### src/rtl/nec_prefetch.sv
// rtl/nec_prefetch.sv - 8-byte instruction prefetch queue and code-fetch controller
// Optional NEC_PREFETCH_8BIT_EN: 8-bit bus, every fetch is a single byte.
module nec_prefetch #(
    parameter int QUEUE_SIZE = 8,
    parameter int MIN_FREE   = 2
) (
    input  logic            clk,
    input  logic            reset,
    input  logic            ce_1,
    input  logic            ce_2,
    input  logic            flush,
    input  logic [15:0]     flush_ps,
    input  logic [15:0]     flush_pc,
    input  logic [3:0]      consume,
    output logic [3:0]      ipq_len,
    output logic [7:0][7:0] ipq,
    output logic            bus_req,
    output logic [19:0]     bus_addr,
    output logic            bus_word,
    input  logic            bus_ack,
    input  logic [15:0]     bus_data
);
    typedef enum logic {S_IDLE, S_REQ} state_t;

    localparam logic [3:0] QSIZE = 4'(QUEUE_SIZE);
`ifndef NEC_PREFETCH_8BIT_EN
    localparam logic [3:0] MINF  = 4'(MIN_FREE);
`endif

    state_t          state, state_nxt;
    logic [15:0]     head_pc, head_nxt;
    logic [15:0]     fetch_pc, fetch_nxt;
    logic [15:0]     ps, ps_nxt;
    logic            discard, discard_nxt;
    logic            req_nxt, word_nxt;
    logic [19:0]     addr_nxt;
    logic [7:0][7:0] ipq_nxt;

    logic            ce;
    logic [3:0]      free;
    logic [19:0]     phys_addr;
    logic            fetch_ok;
    logic            fetch_word;

    assign ce        = ce_1 | ce_2;
    // Queue length is the PC distance; only the low nibble matters since it never exceeds 8.
    assign ipq_len   = fetch_pc[3:0] - head_pc[3:0];
    assign free      = QSIZE - ipq_len;
    assign phys_addr = {ps, 4'h0} + {4'h0, fetch_pc};

    always_comb begin
        fetch_word = 1'b0;
        fetch_ok   = 1'b0;
`ifdef NEC_PREFETCH_8BIT_EN
        fetch_ok = (free >= 4'd1);
`else
        if (fetch_pc[0]) begin
            fetch_ok = (free >= 4'd1);
        end else begin
            fetch_word = 1'b1;
            fetch_ok   = (free >= MINF) && (free >= 4'd2);
        end
`endif
    end

    always_comb begin
        state_nxt   = state;
        head_nxt    = head_pc;
        fetch_nxt   = fetch_pc;
        ps_nxt      = ps;
        discard_nxt = discard;
        req_nxt     = bus_req;
        addr_nxt    = bus_addr;
        word_nxt    = bus_word;
        ipq_nxt     = ipq;

        case (state)
            S_IDLE: begin
                // A flush edge never issues: the fetch would use the stale address.
                if (!flush && fetch_ok) begin
                    state_nxt = S_REQ;
                    req_nxt   = 1'b1;
                    addr_nxt  = phys_addr;
                    word_nxt  = fetch_word;
                end
            end
            S_REQ: begin
                if (bus_ack) begin
                    state_nxt   = S_IDLE;
                    req_nxt     = 1'b0;
                    discard_nxt = 1'b0;
                    if (!discard && !flush) begin
`ifdef NEC_PREFETCH_8BIT_EN
                        ipq_nxt[fetch_pc[2:0]] = bus_data[7:0];
                        fetch_nxt = fetch_pc + 16'd1;
`else
                        if (bus_word) begin
                            ipq_nxt[fetch_pc[2:0]]        = bus_data[7:0];
                            ipq_nxt[fetch_pc[2:0] + 3'd1] = bus_data[15:8];
                            fetch_nxt = fetch_pc + 16'd2;
                        end else begin
                            // Byte fetches only happen at odd addresses: high lane.
                            ipq_nxt[fetch_pc[2:0]] = bus_data[15:8];
                            fetch_nxt = fetch_pc + 16'd1;
                        end
`endif
                    end
                end else if (flush) begin
                    discard_nxt = 1'b1;
                end
            end
            default: state_nxt = S_IDLE;
        endcase

        if (flush) begin
            head_nxt  = flush_pc;
            fetch_nxt = flush_pc;
            ps_nxt    = flush_ps;
        end else if (consume > ipq_len) begin
            head_nxt = fetch_nxt;
        end else begin
            head_nxt = head_pc + {12'd0, consume};
        end
    end

    always_ff @(posedge clk) begin
        if (reset) begin
            state    <= S_IDLE;
            head_pc  <= 16'd0;
            fetch_pc <= 16'd0;
            ps       <= 16'd0;
            discard  <= 1'b0;
            bus_req  <= 1'b0;
            bus_addr <= 20'd0;
            bus_word <= 1'b0;
            ipq      <= '0;
        end else if (ce) begin
            state    <= state_nxt;
            head_pc  <= head_nxt;
            fetch_pc <= fetch_nxt;
            ps       <= ps_nxt;
            discard  <= discard_nxt;
            bus_req  <= req_nxt;
            bus_addr <= addr_nxt;
            bus_word <= word_nxt;
            ipq      <= ipq_nxt;
        end
    end
endmodule

### config.mk
export PLATFORM = ihp-sg13g2
export DESIGN_NAME = nec_prefetch
export DESIGN_NICKNAME = d
export VERILOG_FILES = /design/src/rtl/nec_prefetch.sv
export SDC_FILE = /design/constraint.sdc
export NUM_CORES = 1
export LEC_CHECK = 0
export BUFFER_PORTS_ARGS = -buffer_cell sg13g2_buf_1
export CAP_MARGIN = 20
export CORE_MARGIN = 20
export CORE_UTILIZATION = 50
export DETAILED_ROUTE_END_ITERATION = 10
export MAX_ROUTING_LAYER = Metal4
export PLACE_DENSITY = 0.74
export SYNTH_ARGS = -nofsm -noshare
export SYNTH_HDL_FRONTEND = slang
export SYNTH_SLANG_ARGS = --single-unit
export TNS_END_PERCENT = 20
### constraint.sdc
create_clock -name clk -period 4.5 [get_ports clk]
set_input_delay 0.225 -clock clk [delete_from_list [all_inputs] [get_ports clk]]
set_output_delay 0.225 -clock clk [all_outputs]
set_load 0.01 [all_outputs]
Word level (Yosys, flattened, before mapping)
Cells that the tools add are included.
Widths: inputs -> output; s select.
{ "totals": {"reg_bits": 136, "inputBits": 58, "output_inout_bits": 90, "elab_cells": 71} }
{ "classes": {"addsub": 7, "n_lt_le_gt_ge": 7, "eq_ne": 2, "mux": 25, "bitwise": 2, "reduce_logical": 12} }
{ "op_table": {"columns": ["op", "count"], "rows": [
  ["$bwmux 64", 3],
  ["$mux 16", 7],
  ["$mux 64", 1],
  ["$demux 8 s3", 2],
  ["$add 20x16->20", 1],
  ["$add 16x1->16 const B", 1],
  ["$add 16x2->16 const B", 1],
  ["$add 16x4->16", 1],
  ["$mux 8", 2],
  ["$reduce_and 3->1", 3],
  ["$lt 3x4->1 const B", 2],
  ["$mux 1", 8],
  ["$ge 3x1->1 const B", 2],
  ["$ge 4x1->1 const B", 1],
  ["$ge 4x2->1 const B", 1],
  ["$gt 4x4->1", 1],
  ["$logic_and 1x1->1", 4],
  ["$ne 2x2->1 const B", 2],
  ["$pmux 1 s2", 2],
  ["$reduce_and 4->1", 1],
  ["$sub 4x4->4", 1],
  ["$sub 4x4->4 const A", 1],
  ["$add 3x1->3 const B", 1],
  ["$logic_not 1->1", 2],
  ["4 further kinds", 4]
]} }

Longest topological paths before layout
Gate-level depths: netlist of run 1.
{ "depth": {"depth_word": 7, "mapped_depth": 13, "depth_no_buf": 10} }

Worst setup path after synthesis of run 1
No wires, ideal clock.
{ "synth_path": {"path_kind": "reg-to-reg", "from": "register fetch_pc[1]", "to": "register fetch_pc[15]", "setup_ns": 0.117, "arrival_time_ns": 1.543, "t_required_ns": 4.383, "setup_slack_ns": 2.841, "stages_incl_launch_ff": 14, "path_buffers": 3, "synth_period_minus_slack_ns": 1.659, "cell_sequence": "dfrbpq_1 buf_8 nand2_2 nor4_2 and2_1 buf_8 nand3_1 nor3_2 and4_1 buf_8 and2_1 a22oi_1 o21ai_1 and2_1"} }
{ "synth_via": {"elab_chain_len": 6, "elab_cells_between_ends": 7, "classes_between": "add/sub (2); mux (5)"} }
{ "synth_lines": {"columns": ["item", "line", "text"], "rows": [
  ["start: declaration", "32", "logic [15:0] fetch_pc, fetch_nxt;"],
  ["start signal: assignment", "140", "fetch_pc <= fetch_nxt;"],
  ["$add 16x1->16 or $add 16x2->16 (tied branches)", "104, 100", null],
  ["$mux 16 *", "97", "if (bus_word) begin"],
  ["$mux 16 *", "92", "if (!discard && !flush) begin"],
  ["$mux 16 *", "88", "if (bus_ack) begin"],
  ["$mux 16 *", "77", "case (state)"],
  ["$mux 16 *", "115", "if (flush) begin"]
]} }
Every way passes the cells marked *; elsewhere a longest branch is shown, timed or not.
A chain may end at the register's enable or synchronous reset.

Final worst setup path of run 1
{ "layout_path": {"from": "register head_pc[1]", "to": "register bus_addr[8]"} }
{ "layout_via": {"elab_chain_len": 6, "elab_cells_between_ends": 7, "classes_between": "add/sub (2); order compare (2); mux (1); reduce/logical (2)"} }
{ "layout_lines": {"columns": ["item", "line", "text"], "rows": [
  ["start: declaration", "31", "logic [15:0] head_pc, head_nxt;"],
  ["start signal: assignment", "139", "head_pc <= head_nxt;"],
  ["$sub 4x4->4 *", "47", "assign ipq_len = fetch_pc[3:0] - head_pc[3:0];"],
  ["$sub 4x4->4 *", "48", "assign free = QSIZE - ipq_len;"],
  ["$ge 4x2->1 or $ge 4x1->1 (tied branches)", "61, 58", null],
  ["$mux 1 *", "57", "if (fetch_pc[0]) begin"],
  ["$logic_and 1x1->1 *", "80", "if (!flush && fetch_ok) begin"],
  ["$reduce_and 3->1 (no line) *", null, null],
  ["end signal: assignment", "144", "bus_addr <= addr_nxt;"],
  ["end: declaration", "18", "output logic [19:0] bus_addr,"]
]} }
Marks and branches as above.

==> results.yml, run 1 <==
cts:
  tritoncts: "done"
  htreeDepth: 5
  clock_tree.root_cell: "buf_8"
  clkSlewWorstSetupHoldPaths_ps: 20
  post_cts_setup_buffers: 0
  cts-hold-fix-buffers: 0
  insertion_delay_ps: 370
  numClockSinks: 124
  max_clock_buf_depth: 3
  postCtsResizedCells: 0
  tritoncts.num_buffers: 49
placement:
  dpl_cell_area_sq_um: 15100
  place_congestion: 0.660
  port-buffer-count: 147
  post-dp-hpwl_um: 23900
grt:
  initial_antenna_violation_count: 0
  grt_start_max_net_pins: 17
  global_route_wire_length_before_repair_um: 46800
  number_of_global_route_vias_before_repair: 7119
  grt_usage: 0.135
  global_route.overflow_total: 0
detailed_routing:
  drtIter0Drc: 466
  dr_wl_metal4_um: 1000
  number_of_optimization_iterations_in_the_first_detailed_route_pass: 6
  vias: 7119
  drc_errors: 0
  wirelength_um: 30400
  viasPerCell: 5.71
  metal3_wirelength_um: 14100
  routedWlPerCell_um: 24.4
  metal2_length_um: 15300
  ant_nets: 0
sta:
  fanout_violations: 1
  worst_clock_skew_ps: 5.42
  setup_repair_after_global_routing_missed_its_margin: "no"
  finalHoldViolations: 0
  max_slew.worst_pin.slew_ps: 562
  post-route-period-util: 0.453
  max_clock_freq_ghz: 0.490
  final-setup-viol-count: 0
  timing.final.max_slew_violations: 0
  maxSlewHeadroom: 0.776
  finalWorstPathRequiredPeriod_ps: 2040
  fin_worst_hold_slack_ps: 29.1
  tns_ps: 0
die:
  ioPinCount: 148
  num_tap_cells: 0
  dieArea_sq_um: 41400
  fp.coreArea_sq_um: 25900
  start_util: 0.516
  die_height_um: 204
  num_rows: 42
  die_x_um: 204
cells_and_area:
  multiInputGateArea_sq_um: 6320
  fin_area_sq_um: 16700
  nets: 1302
  regArea_sq_um: 6070
  n_antenna_cell: 0
  layout-area-overhead-vs-synth_pct: 24.5
  num-fill-cells: 1412
  drive_above_1_share: 0.0465
critical_path:
  crit_path_end_kind: "flip-flop"
  arrival_time_at_the_worst_endpoint_ps: 2270
  start_kind: "flip-flop"
  worstSetupPathType: "flip-flop to flip-flop"
  critPathTopFamily: "compound AO/OA/AOI/OAI gates"
  worst-path-max-fanout: 8
  critical-path-max-stage-delay_ps: 240
  crit_buf_inv: 2
  critical_path_required_ps: 4730
  path_cells: "nand2b_1, a21oi_2, a21oi_1, o21ai_1, nand2_2, xor2_1, mux2_1, a21o_1, buf_1, buf_1, nand2_1, a21oi_1"
  critical_path.slowest_cell: "dfrbpq_1"
synth:
  synth_compound_gate_area_share: 0.179
  synthDistinctLibCells: 33
  leading_area_contributor_after_synthesis: "dfrbpq_1"
  synth_comb_area_leader: "simple AND/OR/NAND/NOR gates"
  yosys.area_share.simple: 0.231
  synth_top_cells_by_count: "151 x nor2_1, 124 x dfrbpq_1, 115 x nand2_1"
  warnings_synthesis: 1
  post-synth-top-area-fraction: 0.454
  synthXorXnorAreaFrac: 0.0456
  postSynthCellCount: 933
  yosysSeqAreaShare: 0.454
  synth_mux_area_frac: 0.0163
  synth_area_leaders: "dfrbpq_1 45%, nor2_1 8.2%, a21oi_1 6.6%"
  postSynthAreaPerCell_sq_um: 14.3
  synthesis.area_sq_um: 13400
  synth-seq-cells: 124
  post-synth-top-count-cell: "nor2_1"
  dominantRegCellSynth: "dfrbpq_1"
power_and_ir_drop:
  worst_ir_drop_vdd_mv: 4.93
  p_leak_nw: 653
  p_per_area_nw_per_um2: 201
status:
  violations_in_the_final_reports: "max-fanout violations"
  outcome: "finished with violations"
worst_hold_path:
  worst_hold_path_type: "primary input to flip-flop"
job:
  cap_violations: 0
[flip-flops by register name (all words and copies together), names as in the netlist]
name,cells
state,1
discard,1
ipq,64
bus_addr,20
ps,16
fetch_pc,16
bus_word,1
head_pc,4
bus_req,1
[per-stage QoR]
stage                     cells  setup slack [ps]  power [mW]  utilization
final                      1246              2460        3.35        0.643
after CTS                  1246              2440        3.36        0.643
after global routing       1246              2240        3.46        0.643
after floorplan            1056              2840        1.79            -
after global placement     1193              2590        1.87        0.584
after detailed placement   1193              2460        1.87        0.584
[cell type report]
type | instances | share of cell area
Clock inverter | 4 | 0.00131
Clock buffer | 49 | 0.0903
Tie cell | 124 | 0.0540
Timing Repair Buffer | 219 | 0.0954
Sequential cell | 124 | 0.365
Multi-Input combinational cell | 681 | 0.379
Inverter | 45 | 0.0147
[where the power goes]
group | total [mW] | switching [mW] | internal, mW
clock | 1.48 | 0.425 | 1.05
combinational | 0.293 | 0.189 | 0.104
sequential | 1.57 | 0.0268 | 1.55
[worst paths after layout]
| path | from | cells after the start | slack, ps | endpoint |
|---|---|---|---|---|
| setup / recovery | head_pc[1] | 12 | 2460 | bus_addr[8] |
| hold / removal | flush_ps[9] | 3 | 30 | ps[9] |
| setup reg to reg | head_pc[1] | 12 | 2460 | bus_addr[8] |
| hold reg to reg | bus_addr[11] | 2 | 290 | bus_addr[11] |
[worst reg2reg max path, delay by kind of cell, from the launching register on]
kind                      cells  stage delay [ps]
AOI/OAI and AO/OA             5              660
xor gates and xnor gates      1               80
buffers and inverters         2              450
DFF                           1              240
muxes                         1              130
and+or+nand+nor               3              340
[layer usage]
layer / up-vias / part of all wire / GRT usage
Metal5: - / 0 / -
Metal4: 0 / 0.033 / 0
Metal3: 174 / 0.46 / 0.160
Metal2: 3193 / 0.50 / 0.237
Metal1: 3752 / - / -
[layout by cell type (no fill, tap or decap)]
| master | instances |
|---|---|
| buf_1 | 219 |
| o21ai_1 | 64 |
| a22oi_1 | 56 |
| tiehi | 124 |
| or2_1 | 5 |
| nor2b_2 | 1 |
| nor2b_1 | 14 |
| and4_1 | 1 |
| buf_16 | 16 |
| dfrbpq_1 | 124 |
| nor4_2 | 2 |
| a21oi_2 | 2 |
| nand2_1 | 115 |
| and2_1 | 7 |
| buf_8 | 33 |
| a221oi_1 | 11 |
| nand2b_1 | 7 |
| nand4_1 | 2 |
| nor4_1 | 2 |
| or3_1 | 3 |
| nor2_1 | 151 |
| nand2_2 | 2 |
| nor3_1 | 51 |
| nor3_2 | 2 |
| and3_1 | 1 |
| xnor2_1 | 32 |
| xor2_1 | 10 |
| a21o_1 | 11 |
| inv_1 | 49 |
| nand3_1 | 20 |
| a21oi_1 | 97 |
| mux2_1 | 12 |
[logic make-up (layout without fill, tap and decap cells)]
family                    Yosys count  after routing
and+or+nand+nor                   386            386
AOI/OAI and AO/OA                 241            241
buffers and inverters             127            317
DFF                               124            124
xor gates and xnor gates           42             42
muxes                              12             12
other                               1            124
(Power assumes the default switching activity.)
==> inputs of run 2 (changes only) <==
--- a/config.mk
+++ b/config.mk
@@ -5,13 +5,14 @@
 export SDC_FILE = /design/constraint.sdc
 export NUM_CORES = 1
 export LEC_CHECK = 0
+export ABC_AREA = 1
 export BUFFER_PORTS_ARGS = -buffer_cell sg13g2_buf_1
 export CAP_MARGIN = 20
 export CORE_MARGIN = 20
 export CORE_UTILIZATION = 50
 export DETAILED_ROUTE_END_ITERATION = 10
 export MAX_ROUTING_LAYER = Metal4
-export PLACE_DENSITY = 0.74
+export PLACE_DENSITY = 0.73
 export SYNTH_ARGS = -nofsm -noshare
 export SYNTH_HDL_FRONTEND = slang
 export SYNTH_SLANG_ARGS = --single-unit
==> constraint.sdc (replaced) <==
create_clock -name clk -period 1.9 [get_ports clk]
set_input_delay 0.095 -clock clk [delete_from_list [all_inputs] [get_ports clk]]
set_output_delay 0.095 -clock clk [all_outputs]
set_load 0.01 [all_outputs]
==> run 2 against run 1 <==
The run still ends with max-fanout violations unresolved. Power rose to 2.5 times the previous value. Via count rose by 16%. Clock-buffer cell count did not move. Utilization rose by 2.6 points. Worst setup slack got worse by 2400 ps. First-iteration DRC count fell by 9.0%. Combinational power rose to 3.6 times the previous value.
==> results.yml, run 2 <==
status:
  outcome: "finished with violations"
  violations_in_the_final_reports: "max-fanout violations"
sta:
  maxSlewHeadroom: 0.853
  timing.final.max_slew_violations: 0
  fin_ws_ps: 110
  setup_repair_after_global_routing_missed_its_margin: "yes"
  final-setup-viol-count: 0
  fanout_violations: 1
  tns_ps: 0
  max_slew.worst_pin.slew_ps: 368
  post-route-period-util: 0.942
  finalWorstPathRequiredPeriod_ps: 1790
  worst_clock_skew_ps: 5.53
  finalHoldViolations: 0
  max_clock_freq_ghz: 0.559
worst_hold_path:
  worst_hold_path_type: "primary input to flip-flop"
  hold_path_end: "head_pc[2]"
  hold-path-cell-count: 5
  worst_hold_launch: "flush_pc[2]"
critical_path:
  critical_path.reg2reg.startpoint: "fetch_pc[0]"
  start_kind: "flip-flop"
  critical_path_required_ps: 2140
  worstRegToRegCells: 19
  critPathLaunch: "fetch_pc[0]"
  arrival_time_at_the_worst_endpoint_ps: 2030
  crit_path_end_kind: "flip-flop"
  worst-r2r-setup-slack_ps: 110
  reg2reg_to: "fetch_pc[15]"
  worst-path-max-fanout: 7
  worstSetupPathType: "flip-flop to flip-flop"
cells_and_area:
  layout_commonest_cell: "buf_1"
  registers.top_by_ff_count: "ipq"
  n_antenna_cell: 0
  number_of_flip_flops_in_the_largest_register: 64
  final_cell_mix: "251 x buf_1, 179 x o21ai_1, 138 x a21oi_1"
  utilization: 0.669
  layout-area-overhead-vs-synth_pct: 30.4
  reg_top3: "ipq (64), bus_addr (20)"
  drive_above_1_share: 0.0617
  nets: 1465
die:
  num_tap_cells: 0
  ioPinCount: 148
  start_util: 0.513
  dieArea_sq_um: 42500
  num_rows: 43
  die_height_um: 206
  die_x_um: 206
  fp.coreArea_sq_um: 26900
power_and_ir_drop:
  p_per_area_nw_per_um2: 466
  power_mw: 8.39
  p_leak_nw: 653
  worst_ir_drop_vdd_mv: 18.4
cts:
  max_clock_buf_depth: 3
  htreeDepth: 5
  tritoncts.num_buffers: 49
  insertion_delay_ps: 360
  numClockSinks: 124
  clkSlewWorstSetupHoldPaths_ps: 30
  clock_tree.root_cell: "buf_8"
  tritoncts: "done"
grt:
  global_route.overflow_total: 0
  initial_antenna_violation_count: 0
  global_route_wire_length_before_repair_um: 52300
  grt_usage: 0.149
  grt_start_max_net_pins: 17
  number_of_global_route_vias_before_repair: 8052
placement:
  post-dp-hpwl_um: 26900
  place_congestion: 0.680
  port-buffer-count: 147
  pre_cts_ws_ps: 96.6
detailed_routing:
  drc_errors: 0
  number_of_optimization_iterations_in_the_first_detailed_route_pass: 4
  drtIter0Drc: 424
  viasPerCell: 5.85
  metal2_length_um: 16900
  highest_layer: "Metal4"
  metal3_wirelength_um: 15600
  ant_nets: 0
  vias: 8239
  dr_wl_metal4_um: 1960
  wirelength_um: 34400
  routedWlPerCell_um: 24.4
synth:
  post-synth-top-area-fraction: 0.440
  postSynthAreaPerCell_sq_um: 13.5
  post-synth-top-count-cell: "o21ai_1"
  synthesis.area_sq_um: 13800
  postSynthCellCount: 1025
  warnings_synthesis: 1
  synth-seq-cells: 124
  leading_area_contributor_after_synthesis: "dfrbpq_1"
  synthDistinctLibCells: 32
  synth_top_cells_by_count: "179 x o21ai_1, 138 x a21oi_1, 124 x dfrbpq_1"
  yosysSeqAreaShare: 0.440
  dominantRegCellSynth: "dfrbpq_1"
  synth_area_leaders: "dfrbpq_1 44%, o21ai_1 12%, a21oi_1 9.1%"
job:
  cap_violations: 0
[run 2: changes by cell type after synthesis, moves of 17 or more]
| cell | change |
|---|---|
| nor3_1 | -32 |
| nand3_1 | +17 |
| o21ai_1 | +115 |
| nor2_1 | -53 |
| a21oi_1 | +41 |
| xnor2_1 | -19 |
| inv_1 | +49 |
[run 2: final cells by class]
| cell class | instances | area, sq um |
|---|---|---|
| Tie cell | 124 | 900 |
| Clock inverter | 4 | 21.8 |
| Sequential cell | 124 | 6080 |
| Timing Repair Buffer | 291 | 2420 |
| Inverter | 98 | 544 |
| Multi-Input combinational cell | 719 | 6520 |
| Fill cell | 1416 | 8920 |
| Clock buffer | 49 | 1500 |
[run 2: report_power, final]
group | switching, mW | internal [mW]
sequential | 0.0795 | 3.75
combinational | 0.690 | 0.370
clock | 0.999 | 2.50
total | 1.77 | 6.62
[run 2: logic make-up after synthesis]
family | count (synthesis) | synth area share
AOI/OAI and AO/OA | 387 | 0.268
and+or+nand+nor | 308 | 0.179
buffers and inverters | 181 | 0.0876
DFF | 124 | 0.440
xor gates and xnor gates | 24 | 0.0252
other | 1 | 0.000526
[run 2: how the worst max path moves through the flow]
stage,endpoint,cells after the start
floorplan,fetch_pc[15],20
global placement,bus_addr[18],18
detailed placement,bus_addr[18],18
CTS,bus_addr[18],18
global route,bus_addr[16],18
finish,fetch_pc[15],19
[run 2: metal layers]
metal | vias to the layer above | track usage
Metal1 | 4217 | -
Metal2 | 3701 | 0.265
Metal3 | 321 | 0.174
Metal4 | 0 | 0.00169
Metal5 | - | -
[run 2: per-stage QoR]
| step | hold slack [ps] | std cells | instance area (sq um) |
|---|---|---|---|
| 2_1_floorplan | 195 | 1148 | 14700 |
| 3_3_place_gp | 253 | 1320 | 15900 |
| 3_5_place_dp | 260 | 1320 | 15900 |
| 4_1_cts | 15.5 | 1404 | 17900 |
| 5_1_grt | 27.8 | 1409 | 18000 |
| 6_report | 31.1 | 1409 | 18000 |
[run 2: critical path, cell delays in order (launching register included)]
cell and delay (ps):
dfrbpq_2 220, nor2_1 80, nor2_2 60, inv_2 50, nor2_2 90, nand2_2 90, nor2_2 90, nand2_2 90
nor2_2 90, nand2_2 70, nor2_2 80, nand2_2 60, nor2_2 60, nand3_1 110, nand2b_2 140, inv_2 50
o21ai_1 70, a21oi_2 70, a21oi_2 40, a21oi_2 60
[run 2: timing repair]
| item | in CTS | in global routing |
|---|---|---|
| hold endpoints to repair | 37 | 0 |
| setup endpoints to repair | 0 | 14 |
| resized for setup | 0 | 7 |
| setup buffers | 0 | 5 |
| hold buffers | 31 | 0 |
==> inputs of run 3 (changes only) <==
--- a/config.mk
+++ b/config.mk
@@ -13,6 +13,7 @@
 export DETAILED_ROUTE_END_ITERATION = 10
 export MAX_ROUTING_LAYER = Metal4
 export PLACE_DENSITY = 0.73
+export SETUP_SLACK_MARGIN = 0.15
 export SYNTH_ARGS = -nofsm -noshare
 export SYNTH_HDL_FRONTEND = slang
 export SYNTH_SLANG_ARGS = --single-unit
==> run 3 against run 2 <==
The run still ends with max-fanout violations unresolved. Clock power about the same. Non-clock buffer count rose by 21. Final area increased by 1.4%. Sequential share of layout area fell by 0.45 points. Register-to-register slack worse by 20 ps. Power up 0.58%. Maximum frequency decreased by 1.2%. Final cell count up 1.5%. Hold slack improved by 2.4 ps. Critical path depth unchanged. Clock-buffer cell count stayed put. Critical path type unchanged. Critical endpoint unchanged.
==> results.yml, run 3 (synthesis gave the netlist of run 2 again) <==
sta:
  tns_ps: 0
  timing.final.max_slew_violations: 0
  setup_repair_after_global_routing_missed_its_margin: "yes"
  max_clock_freq_ghz: 0.552
  final-setup-viol-count: 0
  post-route-period-util: 0.954
  maxSlewHeadroom: 0.854
  max_slew.worst_pin.slew_ps: 366
  finalHoldViolations: 0
  worst_clock_skew_ps: 6.12
  fanout_violations: 1
  finalWorstPathRequiredPeriod_ps: 1810
grt:
  initial_antenna_violation_count: 0
  global_route.overflow_total: 0
  global_route_wire_length_before_repair_um: 52600
  grt_usage: 0.150
  number_of_global_route_vias_before_repair: 8077
  grt_start_max_net_pins: 17
cells_and_area:
  final-instance-count-excl-fill: 1430
  drive_above_1_share: 0.0713
  registers.top_by_ff_count: "ipq"
  fin_area_sq_um: 18300
  number_of_flip_flops_in_the_largest_register: 64
  final_cell_mix: "269 x buf_1, 179 x o21ai_1, 135 x a21oi_1"
  layout-area-overhead-vs-synth_pct: 32.2
  utilization: 0.678
  num-fill-cells: 1391
  nets: 1486
  n_antenna_cell: 0
  layout_commonest_cell: "buf_1"
  reg_top3: "ipq (64), bus_addr (20)"
cts:
  insertion_delay_ps: 360
  htreeDepth: 5
  clkSlewWorstSetupHoldPaths_ps: 30
  numClockSinks: 124
  clock_tree.root_cell: "buf_8"
  tritoncts: "done"
  tritoncts.num_buffers: 49
  max_clock_buf_depth: 3
detailed_routing:
  vias: 8348
  routedWlPerCell_um: 24.6
  drtIter0Drc: 471
  viasPerCell: 5.84
  number_of_optimization_iterations_in_the_first_detailed_route_pass: 5
  drc_errors: 0
  wirelength_um: 35200
  ant_nets: 0
placement:
  port-buffer-count: 147
  number_of_cells_after_detailed_placement: 1320
  dpl_cell_area_sq_um: 15900
  post-dp-hpwl_um: 26900
  place_congestion: 0.680
status:
  violations_in_the_final_reports: "max-fanout violations"
  outcome: "finished with violations"
die:
  start_util: 0.513
  num_tap_cells: 0
  num_rows: 43
  die_height_um: 206
  fp.coreArea_sq_um: 26900
  die_x_um: 206
  dieArea_sq_um: 42500
  ioPinCount: 148
power_and_ir_drop:
  worst_ir_drop_vdd_mv: 18.4
  power_mw: 8.44
  p_per_area_nw_per_um2: 462
  p_leak_nw: 643
critical_path:
  critical_path_required_ps: 2140
  crit_path_end_kind: "flip-flop"
  critical-path-max-stage-delay_ps: 220
  arrival_time_at_the_worst_endpoint_ps: 2050
  worstSetupPathType: "flip-flop to flip-flop"
  worst-path-max-fanout: 7
  critPathTopFamily: "simple AND/OR/NAND/NOR gates"
  crit_buf_inv: 2
  start_kind: "flip-flop"
  critical_path.slowest_cell: "dfrbpq_2"
  path_common_cell: "nor2_2"
  path_cells: "nor2_2, nor2_2, inv_2, nor2_2, nand2_2, nor2_2, nand2_2, nor2_2, nand2_2, nor2_2, nand2_2, nor2_2, nand3_1, nand2b_2, inv_2, o21ai_1, a21oi_2, a21oi_2, a21oi_2"
worst_hold_path:
  worst_hold_path_type: "primary input to flip-flop"
job:
  cap_violations: 0
==> run 3: tightest hold or removal path, delay by kind of cell <==
family / cells / cell delay (ps)
AND/OR/NAND/NOR: 2 / 100
buffers and inverters: 1 / 50
AO/OA/AOI/OAI: 2 / 110
==> run 3: routing by layer <==
| layer | part of all wire | GRT usage | up-vias | routed length [um] |
|---|---|---|---|---|
| Metal1 | - | - | 4263 | - |
| Metal3 | 0.45 | 0.175 | 349 | 15700 |
| Metal2 | 0.49 | 0.266 | 3736 | 17300 |
| Metal5 | 0 | - | - | 0 |
| Metal4 | 0.061 | 0.00169 | 0 | 2130 |
==> run 3: layout make-up <==
cell class | instances | area (sq um) | share of cell area
Multi-Input combinational cell | 719 | 6570 | 0.360
Sequential cell | 124 | 6090 | 0.333
Timing Repair Buffer | 312 | 2630 | 0.144
Clock buffer | 49 | 1500 | 0.0824
Tie cell | 124 | 900 | 0.0493
Inverter | 98 | 546 | 0.0299
Clock inverter | 4 | 21.8 | 0.00119
==> run 3: power by group <==
group | internal, mW | switching (mW)
clock | 2.50 | 1.00
combinational | 0.396 | 0.710
sequential | 3.75 | 0.0784
==> run 3: what timing repair did <==
item / CTS / global route
endpoints found under the setup margin: 8 / 39
setup buffers: 4 / 21
pin swaps: 3 / 12
resized for setup: 3 / 22
hold endpoints to repair: 37 / 0
hold buffers: 32 / 0
==> run 3: worst paths after layout <==
path | from | to | slack [ps] | cells after the start
setup / recovery | fetch_pc[0] | fetch_pc[15] | 90 | 19
hold / removal | flush_pc[2] | head_pc[2] | 30 | 5
setup reg to reg | fetch_pc[0] | fetch_pc[15] | 90 | 19
hold reg to reg | ipq[56] | ipq[56] | 290 | 2
==> run 3: stage by stage <==
stage          worst slack [ps]  hold WS [ps]
2_1_floorplan               300           195
3_3_place_gp                154           253
3_5_place_dp               96.6           260
4_1_cts                     127          15.5
5_1_grt                   -25.3          28.6
6_report                   88.2          33.5
